==> src/rtl/gsim_feed_pkg.sv <==
`default_nettype none
// ============================================================================
//  Module   : gsim_feed_pkg
//  Purpose  : Shared types and default constants for the GSIM b-vector feeder.
//  Revision : 1.0 - initial release
// ============================================================================
package gsim_feed_pkg;

    // Feeder controller states.
    typedef enum logic [1:0] {
        ST_LOAD = 2'd0,  // host is writing the vector
        ST_FULL = 2'd1,  // vector complete, waiting for start
        ST_SEND = 2'd2,  // burst to the solver in progress
        ST_WAIT = 2'd3   // burst sent, collecting solver results
    } feed_state_e;

    localparam int GSIM_N_DEFAULT  = 16;
    localparam int GSIM_DW_DEFAULT = 16;
    // Index/result counters must be able to hold the value N itself.
    localparam int GSIM_CW_DEFAULT = $clog2(GSIM_N_DEFAULT) + 1;

endpackage : gsim_feed_pkg
`default_nettype wire

==> src/rtl/gsim_feed_buf.sv <==
`default_nettype none
// ============================================================================
//  Module   : gsim_feed_buf
//  Purpose  : N x DW register file holding the b vector. One write port,
//             one combinational read port, data storage is not reset.
//  Revision : 1.0 - initial release
// ============================================================================
module gsim_feed_buf #(
    parameter int N  = 16,
    parameter int DW = 16,
    parameter int AW = 4
) (
    input  logic          clk,
    input  logic          wr_en_i,
    input  logic [AW-1:0] wr_addr_i,
    input  logic [DW-1:0] wr_data_i,
    input  logic [AW-1:0] rd_addr_i,
    output logic [DW-1:0] rd_data_o
);

    logic [DW-1:0] mem_q [N];

    // Store one coefficient per accepted host write.
    always_ff @(posedge clk) begin
        if (wr_en_i) begin
            mem_q[wr_addr_i] <= wr_data_i;
        end
    end

    assign rd_data_o = mem_q[rd_addr_i];

endmodule : gsim_feed_buf
`default_nettype wire

==> src/rtl/gsim_b_feeder.sv <==
`default_nettype none
// ============================================================================
//  Module   : gsim_b_feeder
//  Purpose  : Transmit side of the GSIM b-vector interface. Buffers N host
//             words, sends them to the solver as one burst on start, then
//             counts returned results and pulses done after N of them.
//  Options  : GSIM_FEED_REPLAY_EN - keep the vector after done (return to
//             FULL) and add a reload input that forces a fresh load.
//  Revision : 1.0 - initial release
// ============================================================================
module gsim_b_feeder
    import gsim_feed_pkg::*;
#(
    parameter int N  = GSIM_N_DEFAULT,
    parameter int DW = GSIM_DW_DEFAULT,
    parameter int CW = $clog2(N) + 1
) (
    input  logic          clk,
    input  logic          reset,
    input  logic          wr_valid,
    input  logic [DW-1:0] wr_data,
    output logic          wr_ready,
    input  logic          start,
    output logic          in_en,
    output logic [DW-1:0] b_in,
    input  logic          out_valid,
`ifdef GSIM_FEED_REPLAY_EN
    input  logic          reload,
`endif
    output logic          busy,
    output logic          done
);

    localparam int            AW        = CW - 1;
    localparam logic [CW-1:0] N_CNT     = CW'(N);
    localparam logic [AW-1:0] LAST_ADDR = AW'(N - 1);

`ifdef GSIM_FEED_REPLAY_EN
    // Replay keeps the buffer, so a finished transaction waits for a new start.
    localparam feed_state_e ST_AFTER_DONE = ST_FULL;
`else
    localparam feed_state_e ST_AFTER_DONE = ST_LOAD;
`endif

    feed_state_e   state_q, state_d;
    logic [AW-1:0] wr_idx_q, wr_idx_d;
    logic [CW-1:0] rd_idx_q, rd_idx_d;
    logic [CW-1:0] res_cnt_q, res_cnt_d;
    logic          wr_ready_q, wr_ready_d;
    logic          in_en_q, in_en_d;
    logic [DW-1:0] b_in_q, b_in_d;
    logic          busy_q, busy_d;
    logic          done_q, done_d;

    logic          wr_fire;
    logic          cnt_en;
    logic [CW-1:0] res_cnt_inc;
    logic [DW-1:0] rd_data;

    assign wr_fire     = (state_q == ST_LOAD) && wr_valid && wr_ready_q;
    assign cnt_en      = out_valid && ((state_q == ST_SEND) || (state_q == ST_WAIT));
    // Result count saturates at N.
    assign res_cnt_inc = (cnt_en && (res_cnt_q != N_CNT)) ? res_cnt_q + 1'b1 : res_cnt_q;

    gsim_feed_buf #(
        .N  (N),
        .DW (DW),
        .AW (AW)
    ) u_buf (
        .clk       (clk),
        .wr_en_i   (wr_fire),
        .wr_addr_i (wr_idx_q),
        .wr_data_i (wr_data),
        .rd_addr_i (rd_idx_q[AW-1:0]),
        .rd_data_o (rd_data)
    );

    // Next-state and registered-output logic for the feeder controller.
    always_comb begin
        state_d   = state_q;
        wr_idx_d  = wr_idx_q;
        rd_idx_d  = rd_idx_q;
        res_cnt_d = res_cnt_q;
        in_en_d   = 1'b0;
        b_in_d    = '0;
        done_d    = 1'b0;

        case (state_q)
            ST_LOAD: begin
                // start is ignored here: a partial vector is never sent.
                if (wr_fire) begin
                    wr_idx_d = wr_idx_q + 1'b1;
                    if (wr_idx_q == LAST_ADDR) begin
                        state_d  = ST_FULL;
                        wr_idx_d = '0;
                    end
                end
            end
            ST_FULL: begin
                rd_idx_d = '0;
                if (start) begin
                    // rd_idx is 0 here, so rd_data is b[0] for the first beat.
                    state_d   = ST_SEND;
                    in_en_d   = 1'b1;
                    b_in_d    = rd_data;
                    rd_idx_d  = CW'(1);
                    res_cnt_d = '0;
                end
            end
            ST_SEND: begin
                res_cnt_d = res_cnt_inc;
                if (rd_idx_q != N_CNT) begin
                    in_en_d  = 1'b1;
                    b_in_d   = rd_data;
                    rd_idx_d = rd_idx_q + 1'b1;
                end else if (res_cnt_inc == N_CNT) begin
                    // Solver already returned everything: finish without WAIT.
                    done_d    = 1'b1;
                    state_d   = ST_AFTER_DONE;
                    wr_idx_d  = '0;
                    rd_idx_d  = '0;
                    res_cnt_d = '0;
                end else begin
                    state_d = ST_WAIT;
                end
            end
            ST_WAIT: begin
                res_cnt_d = res_cnt_inc;
                if (res_cnt_inc == N_CNT) begin
                    done_d    = 1'b1;
                    state_d   = ST_AFTER_DONE;
                    wr_idx_d  = '0;
                    rd_idx_d  = '0;
                    res_cnt_d = '0;
                end
            end
            default: begin
                state_d = ST_LOAD;
            end
        endcase

`ifdef GSIM_FEED_REPLAY_EN
        // reload abandons whatever is in progress and restarts the load.
        if (reload) begin
            state_d   = ST_LOAD;
            wr_idx_d  = '0;
            rd_idx_d  = '0;
            res_cnt_d = '0;
            in_en_d   = 1'b0;
            b_in_d    = '0;
            done_d    = 1'b0;
        end
`endif

        // wr_ready trails entry into LOAD by one cycle and drops right after the last write.
        wr_ready_d = (state_q == ST_LOAD) && (state_d == ST_LOAD);
        busy_d     = (state_d == ST_SEND) || (state_d == ST_WAIT);
    end

    // Controller state, counters and registered outputs.
    always_ff @(posedge clk or posedge reset) begin
        if (reset) begin
            state_q    <= ST_LOAD;
            wr_idx_q   <= '0;
            rd_idx_q   <= '0;
            res_cnt_q  <= '0;
            wr_ready_q <= 1'b0;
            in_en_q    <= 1'b0;
            b_in_q     <= '0;
            busy_q     <= 1'b0;
            done_q     <= 1'b0;
        end else begin
            state_q    <= state_d;
            wr_idx_q   <= wr_idx_d;
            rd_idx_q   <= rd_idx_d;
            res_cnt_q  <= res_cnt_d;
            wr_ready_q <= wr_ready_d;
            in_en_q    <= in_en_d;
            b_in_q     <= b_in_d;
            busy_q     <= busy_d;
            done_q     <= done_d;
        end
    end

    assign wr_ready = wr_ready_q;
    assign in_en    = in_en_q;
    assign b_in     = b_in_q;
    assign busy     = busy_q;
    assign done     = done_q;

endmodule : gsim_b_feeder
`default_nettype wire
==> config.mk <==
export PLATFORM = asap7
export DESIGN_NAME = gsim_b_feeder
export DESIGN_NICKNAME = d
export VERILOG_FILES = /design/src/rtl/gsim_feed_pkg.sv /design/src/rtl/gsim_feed_buf.sv /design/src/rtl/gsim_b_feeder.sv
export SDC_FILE = /design/constraint.sdc
export NUM_CORES = 1
export LEC_CHECK = 0
export BUFFER_PORTS_ARGS = -buffer_cell BUFx2_ASAP7_75t_R
export CAP_MARGIN = 5
export CORE_MARGIN = 1
export CORE_UTILIZATION = 46
export CORNER = BC
export DETAILED_ROUTE_END_ITERATION = 16
export MAX_ROUTING_LAYER = M5
export PLACE_DENSITY = 0.62
export SLEW_MARGIN = 10
export SYNTH_ARGS = -nofsm -noshare
export SYNTH_HDL_FRONTEND = slang
export SYNTH_SLANG_ARGS = --single-unit
==> constraint.sdc <==
# times in ps, capacitances in fF
create_clock -name clk -period 470 [get_ports clk]
set_clock_uncertainty 10 [all_clocks]
set_input_delay 94 -clock clk [delete_from_list [all_inputs] [get_ports clk]]
set_output_delay 94 -clock clk [all_outputs]
set_load 1 [all_outputs]
==> flow_summary.rst, run 1 <==
.. list-table::
   :header-rows: 1

   * - Metric
     - Value
   * - Status
     - complete, no violations
   * - Worst flop-to-flop path endpoint
     - u_buf.mem_q[2][5]
   * - Count of distinct cell types in the synthesized netlist
     - 36
   * - Crit-path leading delay family
     - simple AND/OR/NAND/NOR gates
   * - Critical path capture point type
     - register
   * - Worst-skew pair later-pin latency
     - between 70 and 80 ps
   * - Setup repair after global routing missed its margin
     - no
   * - Aggregate routed wire length
     - 3870 um
   * - Resize count post-CTS
     - 0
   * - Crit. Startpoint
     - busy
   * - Buf+Inv Stages, Crit Path
     - 3
   * - Maximum buffer depth of the clock tree
     - 3
   * - Routed M2 length
     - 1710 um
   * - Hold Slack
     - around 34 ps
   * - Final setup TNS
     - 0 ps
   * - Number of nets in the finished design
     - 1,460
   * - Worst slack, placed
     - 140 ps
   * - Total setup violations reported at the end of the flow
     - 0
   * - Number of I/O pins
     - 41
   * - CTS H-tree depth
     - 2
   * - Signed area change from the synthesized netlist to the final layout
     - 3.00%
   * - Die area
     - 515 um2
   * - Clk sink count
     - between 200 and 300
   * - Pwr Density
     - 13,200 mW/mm2
   * - Mean post-synth cell area
     - 0.137 um2
   * - Timing-limited maximum frequency
     - slightly above 3000 MHz
   * - Quantity of I/O buffers inserted on ports
     - 40
   * - Capture point of the worst path
     - u_buf.mem_q[2][5]
   * - Via count of the first global-routing pass
     - 10,997
   * - DRC violation count after routing
     - 0
   * - Actual transition at the worst max-transition pin
     - slightly above 200 ps
   * - Leak pwr
     - 126 nW
   * - Clock transition time at the flip-flop clock pins of the worst setup and hold paths
     - roughly 11 ps
   * - Cts hold-fix bufs
     - 0
   * - Gate count after technology mapping
     - around 1,400
   * - Worst path arrival time
     - 383 ps
   * - Crit-path slowest cell
     - OR5x1
   * - Wire length of the first global-routing pass
     - 6000 um
   * - Die Y
     - 22.7 um
   * - Reg-to-reg setup timing slack
     - 140 ps
   * - Highest cell delay on the worst timing path
     - 73 ps
   * - Crit share post-route
     - 70.3%
   * - Hpwl dp
     - 2230 um
   * - Logic depth of the worst path, buffers included
     - 7
   * - Crit path setup slack, layout
     - 140 ps
   * - Library cell appearing most often on the critical path
     - BUFx3
   * - Share of the yosys chip area belonging to registers
     - 44.6%
   * - Final number of hold-violating endpoints
     - 0
   * - Master cell of the clock root buffer
     - BUFx4
   * - Setup repair bufs after CTS
     - 0
   * - Worst slew margin relative to its limit
     - a little over a third
   * - Initial standard-cell utilization of the core
     - 46.5%
   * - Clock tree from TritonCTS
     - built
   * - Vias/cell
     - 7.59
   * - Horizontal die dimension
     - 22.7 um
   * - Core outline area
     - 423 um2
   * - Fraction of final layout cells sized beyond drive strength 1
     - roughly a quarter
   * - M4 Wirelength
     - approximately 260 um
   * - Synth Cell Area
     - 197 um2
   * - Drt first pass iters
     - 3
   * - Average detailed-routed wire length per instance
     - 2.40 um
   * - Vias after detailed routing
     - 12,253
   * - Cell breakdown of the critical path
     - BUFx3 > INVx1 > OR4x1 > OR5x1 > BUFx3 > NAND2x1 > OA21x2
   * - WP data required
     - 522 ps
   * - Type of the worst min-delay path
     - register to register
   * - Slew Limit Fails
     - 0
   * - Worst reg-to-reg path cell count
     - 7
   * - Ant diodes
     - 0
   * - Number of CTS-inserted buffers
     - 36
   * - VDD IR-drop max
     - 5.90 mV
   * - Seq cells post-synth
     - just under 300
   * - GRT Total Usage
     - roughly an eighth
   * - Total global routing overflow
     - 0
   * - Count of routing violations after the opening detailed-route iteration
     - 275
   * - Type of the setup path with the least slack
     - register to register
   * - Crit Path Max Fanout
     - 22
   * - Launching point of the worst reg2reg path
     - busy
   * - MaxCap Viol Count
     - 0
   * - Antenna Nets Post-Route
     - 0
   * - Period minus WS final
     - 330 ps
   * - Final RePlAce weighted congestion
     - roughly 0.59
   * - Cell row count
     - 76
   * - Setup crit start kind
     - register
   * - WL M3
     - 1790 um
   * - Layout filler cell count
     - 2,131
   * - Maximum number of pins on one net before global-route repair
     - 73
   * - Warnings, synthesis
     - 1
[final cells by class]
| class | count | area (um2) | share of cell area [%] |
|---|---|---|---|
| sequential | 291 | 87.9 | 43.3 |
| tap | 152 | 4.43 | 2.18 |
| timing repair buffer | 52 | 4.08 | 2.01 |
| multi-input combinational | 980 | 94.5 | 46.6 |
| inverter | 43 | 1.97 | 0.970 |
| clock inverter | 2 | 0.117 | 0.0575 |
| clock buffer | 59 | 8.35 | 4.12 |
| tie | 35 | 1.53 | 0.755 |
[Yosys cell counts, drive strengths merged]
master | instances | area (um2)
XNOR2 | 3 | 0.481
DFFASRHQN | 35 | 13.3
BUF | 126 | 12.6
AND3 | 8 | 0.700
AOI21 | 18 | 2.10
DFFHQN | 256 | 74.6
OA211 | 3 | 0.350
NAND3 | 1 | 0.160
OR3 | 27 | 2.36
INV | 43 | 1.95
AO32 | 6 | 0.700
AND5 | 7 | 1.69
AND2 | 74 | 6.47
OA21 | 98 | 10.0
TIEHI | 1 | 0.0437
OR4 | 2 | 0.204
OR5 | 6 | 0.700
NOR3 | 1 | 0.160
NOR2 | 164 | 14.3
AO33 | 32 | 4.67
AO21 | 234 | 21.2
AO22 | 35 | 4.59
AOI211 | 1 | 0.175
OR2 | 3 | 0.262
OAI21 | 18 | 2.10
NAND2 | 231 | 20.2
AND4 | 8 | 0.889
[worst min-delay path by stage]
| stage | start | to | depth (start not counted) |
|---|---|---|---|
| floorplan | u_buf.mem_q[12][10] | u_buf.mem_q[12][10] | 2 |
| finish | u_buf.mem_q[14][7] | u_buf.mem_q[14][7] | 2 |
| CTS | start | state_q[0] | 3 |
| detailed placement | u_buf.mem_q[14][7] | u_buf.mem_q[14][7] | 2 |
| global route | start | state_q[0] | 3 |
| global placement | u_buf.mem_q[12][10] | u_buf.mem_q[12][10] | 2 |
[kinds of logic after synthesis]
logic type	synth area share, %
AO/OA/AOI/OAI	23.3
buffers and inverters	7.38
other	0.0222
flip-flops	44.6
XOR/XNOR	0.244
AND/OR/NAND/NOR	24.4
[placed cells by master (no fill, tap or decap), types with 4 or more instances in the layout]
master / n
DFFHQNx1: 256
NAND2x1: 231
AO21x1: 186
NOR2x1: 164
OA21x2: 98
AND2x2: 74
BUFx2: 54
AO21x2: 48
INVx1: 40
AO22x1: 35
DFFASRHQNx1: 35
TIEHIx1: 35
BUFx8: 35
AO33x2: 32
OR3x1: 27
AOI21x1: 18
OAI21x1: 18
BUFx3: 10
AND3x1: 8
AO32x1: 6
OR5x1: 6
AND4x2: 5
AND5x2: 5
BUFx4: 5
BUFx4f: 4
[metal layers]
metal	GRT usage (%)	share of wire [%]	vias to the layer above
M7	-	0	-
M6	-	0	0
M5	2.11	2.8	0
M4	2.08	6.8	88
M3	17.6	46	497
M2	23.2	44	6845
M1	-	-	4823
[flip-flops by register name, indices dropped and copies added, names as in the netlist]
signal       count
u_buf.mem_q    256
b_in            16
rd_idx_q         5
res_cnt_q        5
wr_idx_q         4
busy             1
done             1
in_en            1
state_q          1
wr_ready         1
[worst reg2reg max path: stages, from the launching register on]
cell and delay [ps]:
DFFASRHQNx1 39, BUFx3 28, INVx1 40, OR4x1 48
OR5x1 74, BUFx3 48, NAND2x1 19, OA21x2 17
[per-stage QoR]
| stage | power (mW) | cell area (um2) | instances | util, % |
|---|---|---|---|---|
| after floorplan | 1.80 | 198 | 1475 | - |
| after global routing | 2.76 | 203 | 1614 | 47.9 |
| after detailed placement | 1.93 | 194 | 1553 | 45.9 |
| final | 2.67 | 203 | 1614 | 47.9 |
| after CTS | 2.68 | 203 | 1614 | 47.9 |
| after global placement | 1.93 | 194 | 1553 | 45.9 |
[report_power, final]
| group | total [mW] | leakage (nW) | switching [mW] | internal (mW) |
|---|---|---|---|---|
| registers | 1.07 | 37.0 | 0.0586 | 1.01 |
| clock network | 0.769 | 6.96 | 0.336 | 0.433 |
| logic | 0.833 | 81.7 | 0.505 | 0.328 |
Power figures use the tool's default switching activity.
==> run 2, diff against run 1 <==
==> constraint.sdc (replaced) <==
# times in ps, capacitances in fF
create_clock -name clk -period 345 [get_ports clk]
set_clock_uncertainty 10 [all_clocks]
set_input_delay 69 -clock clk [delete_from_list [all_inputs] [get_ports clk]]
set_output_delay 69 -clock clk [all_outputs]
set_load 1 [all_outputs]
==> run 2 against run 1 <==
  * Sequential power rose by 36%
  * Die area did not move
  * Setup slack got worse by 75 ps
  * Sequential share of layout area fell by 0.85 points
  * Register-to-register slack got worse by 75 ps
  * Design area rose by 2.0%
  * Critical endpoint is now b_in[7]
  * Largest cell class unchanged
  * Highest routed layer unchanged
==> flow_summary.rst, run 2 (synthesized netlist as in run 1, its figures left out) <==
.. list-table::
   :header-rows: 1

   * - Metric
     - Value
   * - Crit Path Max Fanout
     - 63
   * - MaxCap Viol Count
     - 0
   * - Aggregate routed wire length
     - 3950 um
   * - Total global routing overflow
     - 0
   * - Crit share post-route
     - 81.4%
   * - Flip-flop count of the largest register after layout
     - 256
   * - Drt first pass iters
     - 4
   * - Number of I/O pins
     - 41
   * - Launching point of the worst reg2reg path
     - rd_idx_q[0]
   * - Number of nets in the finished design
     - 1,484
   * - Maximum number of pins on one net before global-route repair
     - 65
   * - Hpwl dp
     - 2390 um
   * - WP data required
     - 392 ps
   * - Ant diodes
     - 0
   * - Most common cell after layout, fill and taps aside
     - DFFHQNx1
   * - CTS H-tree depth
     - 2
   * - Post-Place Cell Area
     - 197 um2
   * - Via count of the first global-routing pass
     - 10,985
   * - Horizontal die dimension
     - 22.7 um
   * - Type of the worst min-delay path
     - input port to async pin
   * - Vias/cell
     - between 7 and 8
   * - Crit. Startpoint
     - rd_idx_q[0]
   * - Setup crit start kind
     - register
   * - Master cell of the clock root buffer
     - BUFx4
   * - Setup repair after global routing missed its margin
     - no
   * - Die area
     - 515 um2
   * - Clock transition time at the flip-flop clock pins of the worst setup and hold paths
     - 12 ps
   * - Initial standard-cell utilization of the core
     - 46.5%
   * - Core outline area
     - 423 um2
   * - Count of routing violations after the opening detailed-route iteration
     - 239
   * - Worst-skew pair later-pin latency
     - 75 ps
   * - Vias after detailed routing
     - approximately 12,000
   * - Top library cells by usage in the layout, fill and taps aside
     - DFFHQNx1, NAND2x1, AO21x1, NOR2x1, OA21x2
   * - Worst slack, placed
     - 59.5 ps
   * - Capture point of the worst path
     - b_in[7]
   * - Crit path setup slack, layout
     - 64.3 ps
   * - Actual transition at the worst max-transition pin
     - 134 ps
   * - Period minus WS final
     - 281 ps
   * - Maximum buffer depth of the clock tree
     - 3
   * - Wire length of the first global-routing pass
     - 6020 um
   * - Register bank with the most flops
     - u_buf.mem_q
   * - Worst reg-to-reg path cell count
     - 6
   * - Worst path arrival time
     - 328 ps
   * - Reg-to-reg setup timing slack
     - about 64 ps
   * - Setup repair bufs after CTS
     - 0
   * - Final number of hold-violating endpoints
     - 0
   * - Leak pwr
     - 131 nW
   * - Status
     - complete, no violations
   * - Timing-limited maximum frequency
     - 3560 MHz
   * - GRT Total Usage
     - 12.0%
   * - Area occupied by registers
     - 87.9 um2
   * - Pwr Density
     - 18,400 mW/mm2
   * - Clock tree from TritonCTS
     - built
   * - Final setup TNS
     - 0 ps
   * - Crit-path leading delay family
     - flip-flops
   * - Number of CTS-inserted buffers
     - 36
   * - Total setup violations reported at the end of the flow
     - 0
   * - DRC violation count after routing
     - 0
   * - Layout filler cell count
     - 2,132
   * - Signed area change from the synthesized netlist to the final layout
     - 5.07%
   * - Crit-path slowest cell
     - DFFASRHQNx1
   * - Quantity of I/O buffers inserted on ports
     - 40
   * - Average detailed-routed wire length per instance
     - 2.41 um
   * - Buf+Inv Stages, Crit Path
     - 1
   * - Final RePlAce weighted congestion
     - 0.593
   * - Antenna Nets Post-Route
     - 0
   * - Utilization after layout
     - 48.9%
   * - Die Y
     - 22.7 um
   * - Slew Limit Fails
     - 0
   * - Critical path capture point type
     - register
   * - Clk sink count
     - between 200 and 300
   * - Type of the setup path with the least slack
     - register to register
   * - Layout Cell Area excl Fill
     - 207 um2
   * - Highest cell delay on the worst timing path
     - between 60 and 70 ps
   * - Worst slew margin relative to its limit
     - about three fifths
   * - VDD IR-drop max
     - 5.68 mV
   * - Resize count post-CTS
     - 0
   * - Cell row count
     - 76
   * - Cell breakdown of the critical path
     - BUFx3 > AND2x2 > AO21x1 > AO22x1 > OR3x1 > AOI21x1
   * - Post-layout total power
     - 3.80 mW
   * - Fraction of final layout cells sized beyond drive strength 1
     - 27.8%
   * - Multi-input logic area
     - 94.5 um2
   * - Logic depth of the worst path, buffers included
     - 6
   * - Worst flop-to-flop path endpoint
     - b_in[7]
run 2: layer usage:
metal	wire length [um]	global-route usage (%)
M4	230	1.58
M2	1740	23.1
M3	1870	18.1
M6	0	-
M5	109	2.27
M7	0	-
run 2: final cells by class:
| class | instances | share of cell area [%] |
|---|---|---|
| clock buffers | 61 | 4.67 |
| clock inverters | 2 | 0.0775 |
| inverters | 43 | 0.951 |
| multi-input cells | 980 | 45.7 |
| flip-flops and latches | 291 | 42.5 |
| well taps | 152 | 2.14 |
| tie cells | 35 | 0.740 |
| repair buffers | 76 | 3.29 |
run 2: power by group:
group	leakage, nW	internal (mW)	switching (mW)
combinational	85.1	0.466	0.702
sequential	37.0	1.38	0.0727
clock	8.41	0.706	0.480
total	131	2.55	1.25
run 2: what timing repair did:
action,in CTS,in global routing
hold endpoints to repair,0,1
hold buffers,0,1
setup endpoints to repair,0,0
run 2: worst min path at each step:
stage / slack [ps] / endpoint / start
after detailed placement: 34 / u_buf.mem_q[12][10] / u_buf.mem_q[12][10]
after global placement: 34 / u_buf.mem_q[12][10] / u_buf.mem_q[12][10]
after CTS: 0.9 / in_en / reset
final: 2 / in_en / reset
after global routing: 0.3 / in_en / reset
after floorplan: 33 / u_buf.mem_q[12][10] / u_buf.mem_q[12][10]
run 2: stage by stage:
step / instances / hold slack, ps
after detailed placement: 1576 / 33.7
after CTS: 1639 / 0.894
after floorplan: 1475 / 32.8
after global placement: 1576 / 33.8
after global routing: 1640 / 0.345
final: 1640 / 2.18
==> run 3, diff against run 2 <==
==> constraint.sdc (replaced) <==
# times in ps, capacitances in fF
create_clock -name clk -period 280 [get_ports clk]
set_clock_uncertainty 10 [all_clocks]
set_input_delay 56 -clock clk [delete_from_list [all_inputs] [get_ports clk]]
set_output_delay 56 -clock clk [all_outputs]
set_load 1 [all_outputs]
==> run 3 against run 2 <==
  * Sequential cell count did not move
  * Non-clock buffer count rose by 14
  * Total power rose by 20%
  * Critical endpoint is now busy
==> flow_summary.rst, run 3 (synthesized netlist as in run 1, its figures left out) <==
.. list-table::
   :header-rows: 1

   * - Metric
     - Value
   * - Top Usage Layer GRT
     - M2
   * - GRT M3 Usage
     - a little under a fifth
   * - Total global routing overflow
     - 0
   * - Cell breakdown of the critical path
     - INVx1 > BUFx3 > BUFx2
   * - Initial standard-cell utilization of the core
     - 46.5%
   * - Via count of the first global-routing pass
     - 11,340
   * - Setup crit start kind
     - register
   * - Status
     - complete, no violations
   * - GRT Total Usage
     - 12.2%
   * - Vias after detailed routing
     - 12,435
   * - CTS H-tree depth
     - 2
   * - Count of routing violations after the opening detailed-route iteration
     - 317
   * - Leak pwr
     - ~130 nW
   * - DRC violation count after routing
     - 0
   * - Ant diodes
     - 0
   * - Final RePlAce weighted congestion
     - around 0.62
   * - Worst slew margin relative to its limit
     - 61.2%
   * - Flip-flop count of the largest register after layout
     - 256
   * - Hpwl dp
     - 2470 um
   * - Actual transition at the worst max-transition pin
     - 124 ps
   * - Maximum number of pins on one net before global-route repair
     - 49
   * - Horizontal die dimension
     - approximately 23 um
   * - MaxCap Viol Count
     - 0
   * - Post-Place Cell Area
     - just under 200 um2
   * - Quantity of I/O buffers inserted on ports
     - 40
   * - Type of the worst min-delay path
     - input port to async pin
   * - Crit-path slowest cell
     - DFFASRHQNx1
   * - Timing-limited maximum frequency
     - 3980 MHz
   * - Setup repair after global routing missed its margin
     - no
   * - VDD IR-drop max
     - 6.50 mV
   * - Clock transition time at the flip-flop clock pins of the worst setup and hold paths
     - 12 ps
   * - WP data required
     - between 200 and 250 ps
   * - Worst path arrival time
     - 186 ps
   * - Number of I/O pins
     - between 40 and 50
   * - M2 GRT Util
     - 23.1%
   * - Resize count post-CTS
     - 0
   * - Core outline area
     - 423 um2
   * - Cell row count
     - 76
   * - Register bank with the most flops
     - u_buf.mem_q
   * - Wire length of the first global-routing pass
     - 6090 um
   * - Layout Cell Area excl Fill
     - 208 um2
   * - Highest cell delay on the worst timing path
     - 56 ps
   * - Number of CTS-inserted buffers
     - 36
   * - Final number of hold-violating endpoints
     - 0
   * - Clk sink count
     - 291
   * - Crit share post-route
     - roughly nine tenths
   * - Total setup violations reported at the end of the flow
     - 0
   * - Final setup TNS
     - 0 ps
   * - Average detailed-routed wire length per instance
     - ~2.4 um
   * - Pwr Density
     - 22,000 mW/mm2
   * - M4 Track Usage GR
     - 1.65%
   * - Die area
     - 515 um2
   * - Drt first pass iters
     - 4
   * - Signed area change from the synthesized netlist to the final layout
     - 5.57%
   * - Crit Path Max Fanout
     - 13
   * - Aggregate routed wire length
     - 3960 um
   * - Slew Limit Fails
     - 0
   * - Fraction of final layout cells sized beyond drive strength 1
     - 28.4%
   * - Maximum buffer depth of the clock tree
     - 3
   * - Master cell of the clock root buffer
     - BUFx4
   * - Number of nets in the finished design
     - ~1,500
   * - Vias/cell
     - 7.52
   * - Most common cell after layout, fill and taps aside
     - DFFHQNx1
   * - Worst reg-to-reg path cell count
     - 6
   * - Die Y
     - 22.7 um
   * - Crit-path leading delay family
     - flip-flops
   * - Antenna Nets Post-Route
     - 0
   * - Critical path capture point type
     - output port
   * - Period minus WS final
     - 252 ps
   * - Hold Slack
     - 3.97 ps
   * - Logic depth of the worst path, buffers included
     - 3
   * - Top library cells by usage in the layout, fill and taps aside
     - DFFHQNx1, NAND2x1, AO21x1, NOR2x1, OA21x2
   * - Clock tree from TritonCTS
     - built
   * - Buf+Inv Stages, Crit Path
     - 3
   * - Worst-skew pair later-pin latency
     - 72 ps
   * - Type of the setup path with the least slack
     - register to output port
-- run 3: cell types whose count changed in the layout (fill, tap and decap cells not counted) --
cell | before | now
INVx3 | 0 | 2
BUFx12 | 2 | 3
INVx6 | 1 | 0
BUFx8 | 31 | 35
BUFx6f | 13 | 26
BUFx24 | 3 | 0
BUFx2 | 49 | 55
BUFx4f | 11 | 4
BUFx3 | 23 | 21
-- run 3: worst register-to-register path, delay by kind of cell, from the launching register on --
kind | cells | stage delay [ps]
AO/OA/AOI/OAI | 1 | 17
AND/OR/NAND/NOR | 3 | 120
flip-flops | 1 | 56
buffers and inverters | 2 | 33
-- run 3: path summary, 6_finish.rpt --
check	startpoint	slack [ps]	to
setup reg to reg	busy	36	u_buf.mem_q[15][8]
min in group clk	start	6	state_q[0]
setup / recovery	busy	28	busy
hold reg to reg	u_buf.mem_q[12][12]	34	u_buf.mem_q[12][12]
hold / removal	reset	4	in_en
max in group asynchronous	reset	216	b_in[9]
-- run 3: per-layer routing --
layer / up-vias / part of all wire [%] / routed length (um)
M3: 466 / 47 / 1860
M6: 0 / 0 / 0
M4: 83 / 6.3 / 248
M5: 0 / 2.8 / 110
M7: - / 0 / 0
M1: 4900 / - / -
M2: 6986 / 44 / 1730
-- run 3: area by class of cell --
| type | instances | area (um2) |
|---|---|---|
| inverters | 43 | 1.97 |
| fillers | 2186 | 215 |
| multi-input cells | 980 | 94.5 |
| well taps | 152 | 4.43 |
| repair buffers | 90 | 8.76 |
| clock buffers | 59 | 8.68 |
| tie cells | 35 | 1.53 |
| flip-flops and latches | 291 | 87.9 |
| clock inverters | 3 | 0.190 |
-- run 3: stage by stage --
| stage | utilization, % | std cells | power [mW] | setup WS (ps) |
|---|---|---|---|---|
| 2_1_floorplan | - | 1475 | 3.03 | 59.9 |
| 3_3_place_gp | 47.0 | 1588 | 3.28 | 33.7 |
| 3_5_place_dp | 47.0 | 1588 | 3.28 | 31.9 |
| 4_1_cts | 49.1 | 1653 | 4.59 | 23.2 |
| 5_1_grt | 49.1 | 1653 | 4.71 | 17.5 |
| 6_report | 49.1 | 1653 | 4.57 | 28.5 |
-- run 3: where the power goes --
| part | internal (mW) | switching, mW | total [mW] | leakage [nW] |
|---|---|---|---|---|
| Clock | 0.768 | 0.568 | 1.34 | 7.38 |
| Combinational | 0.585 | 0.856 | 1.44 | 88.1 |
| Sequential | 1.70 | 0.0961 | 1.79 | 37.0 |
-- run 3: timing repair --
item                      4_1_cts  5_1_grt
setup buffers                   0        0
hold endpoints to repair       18        0
hold buffers                    3        0
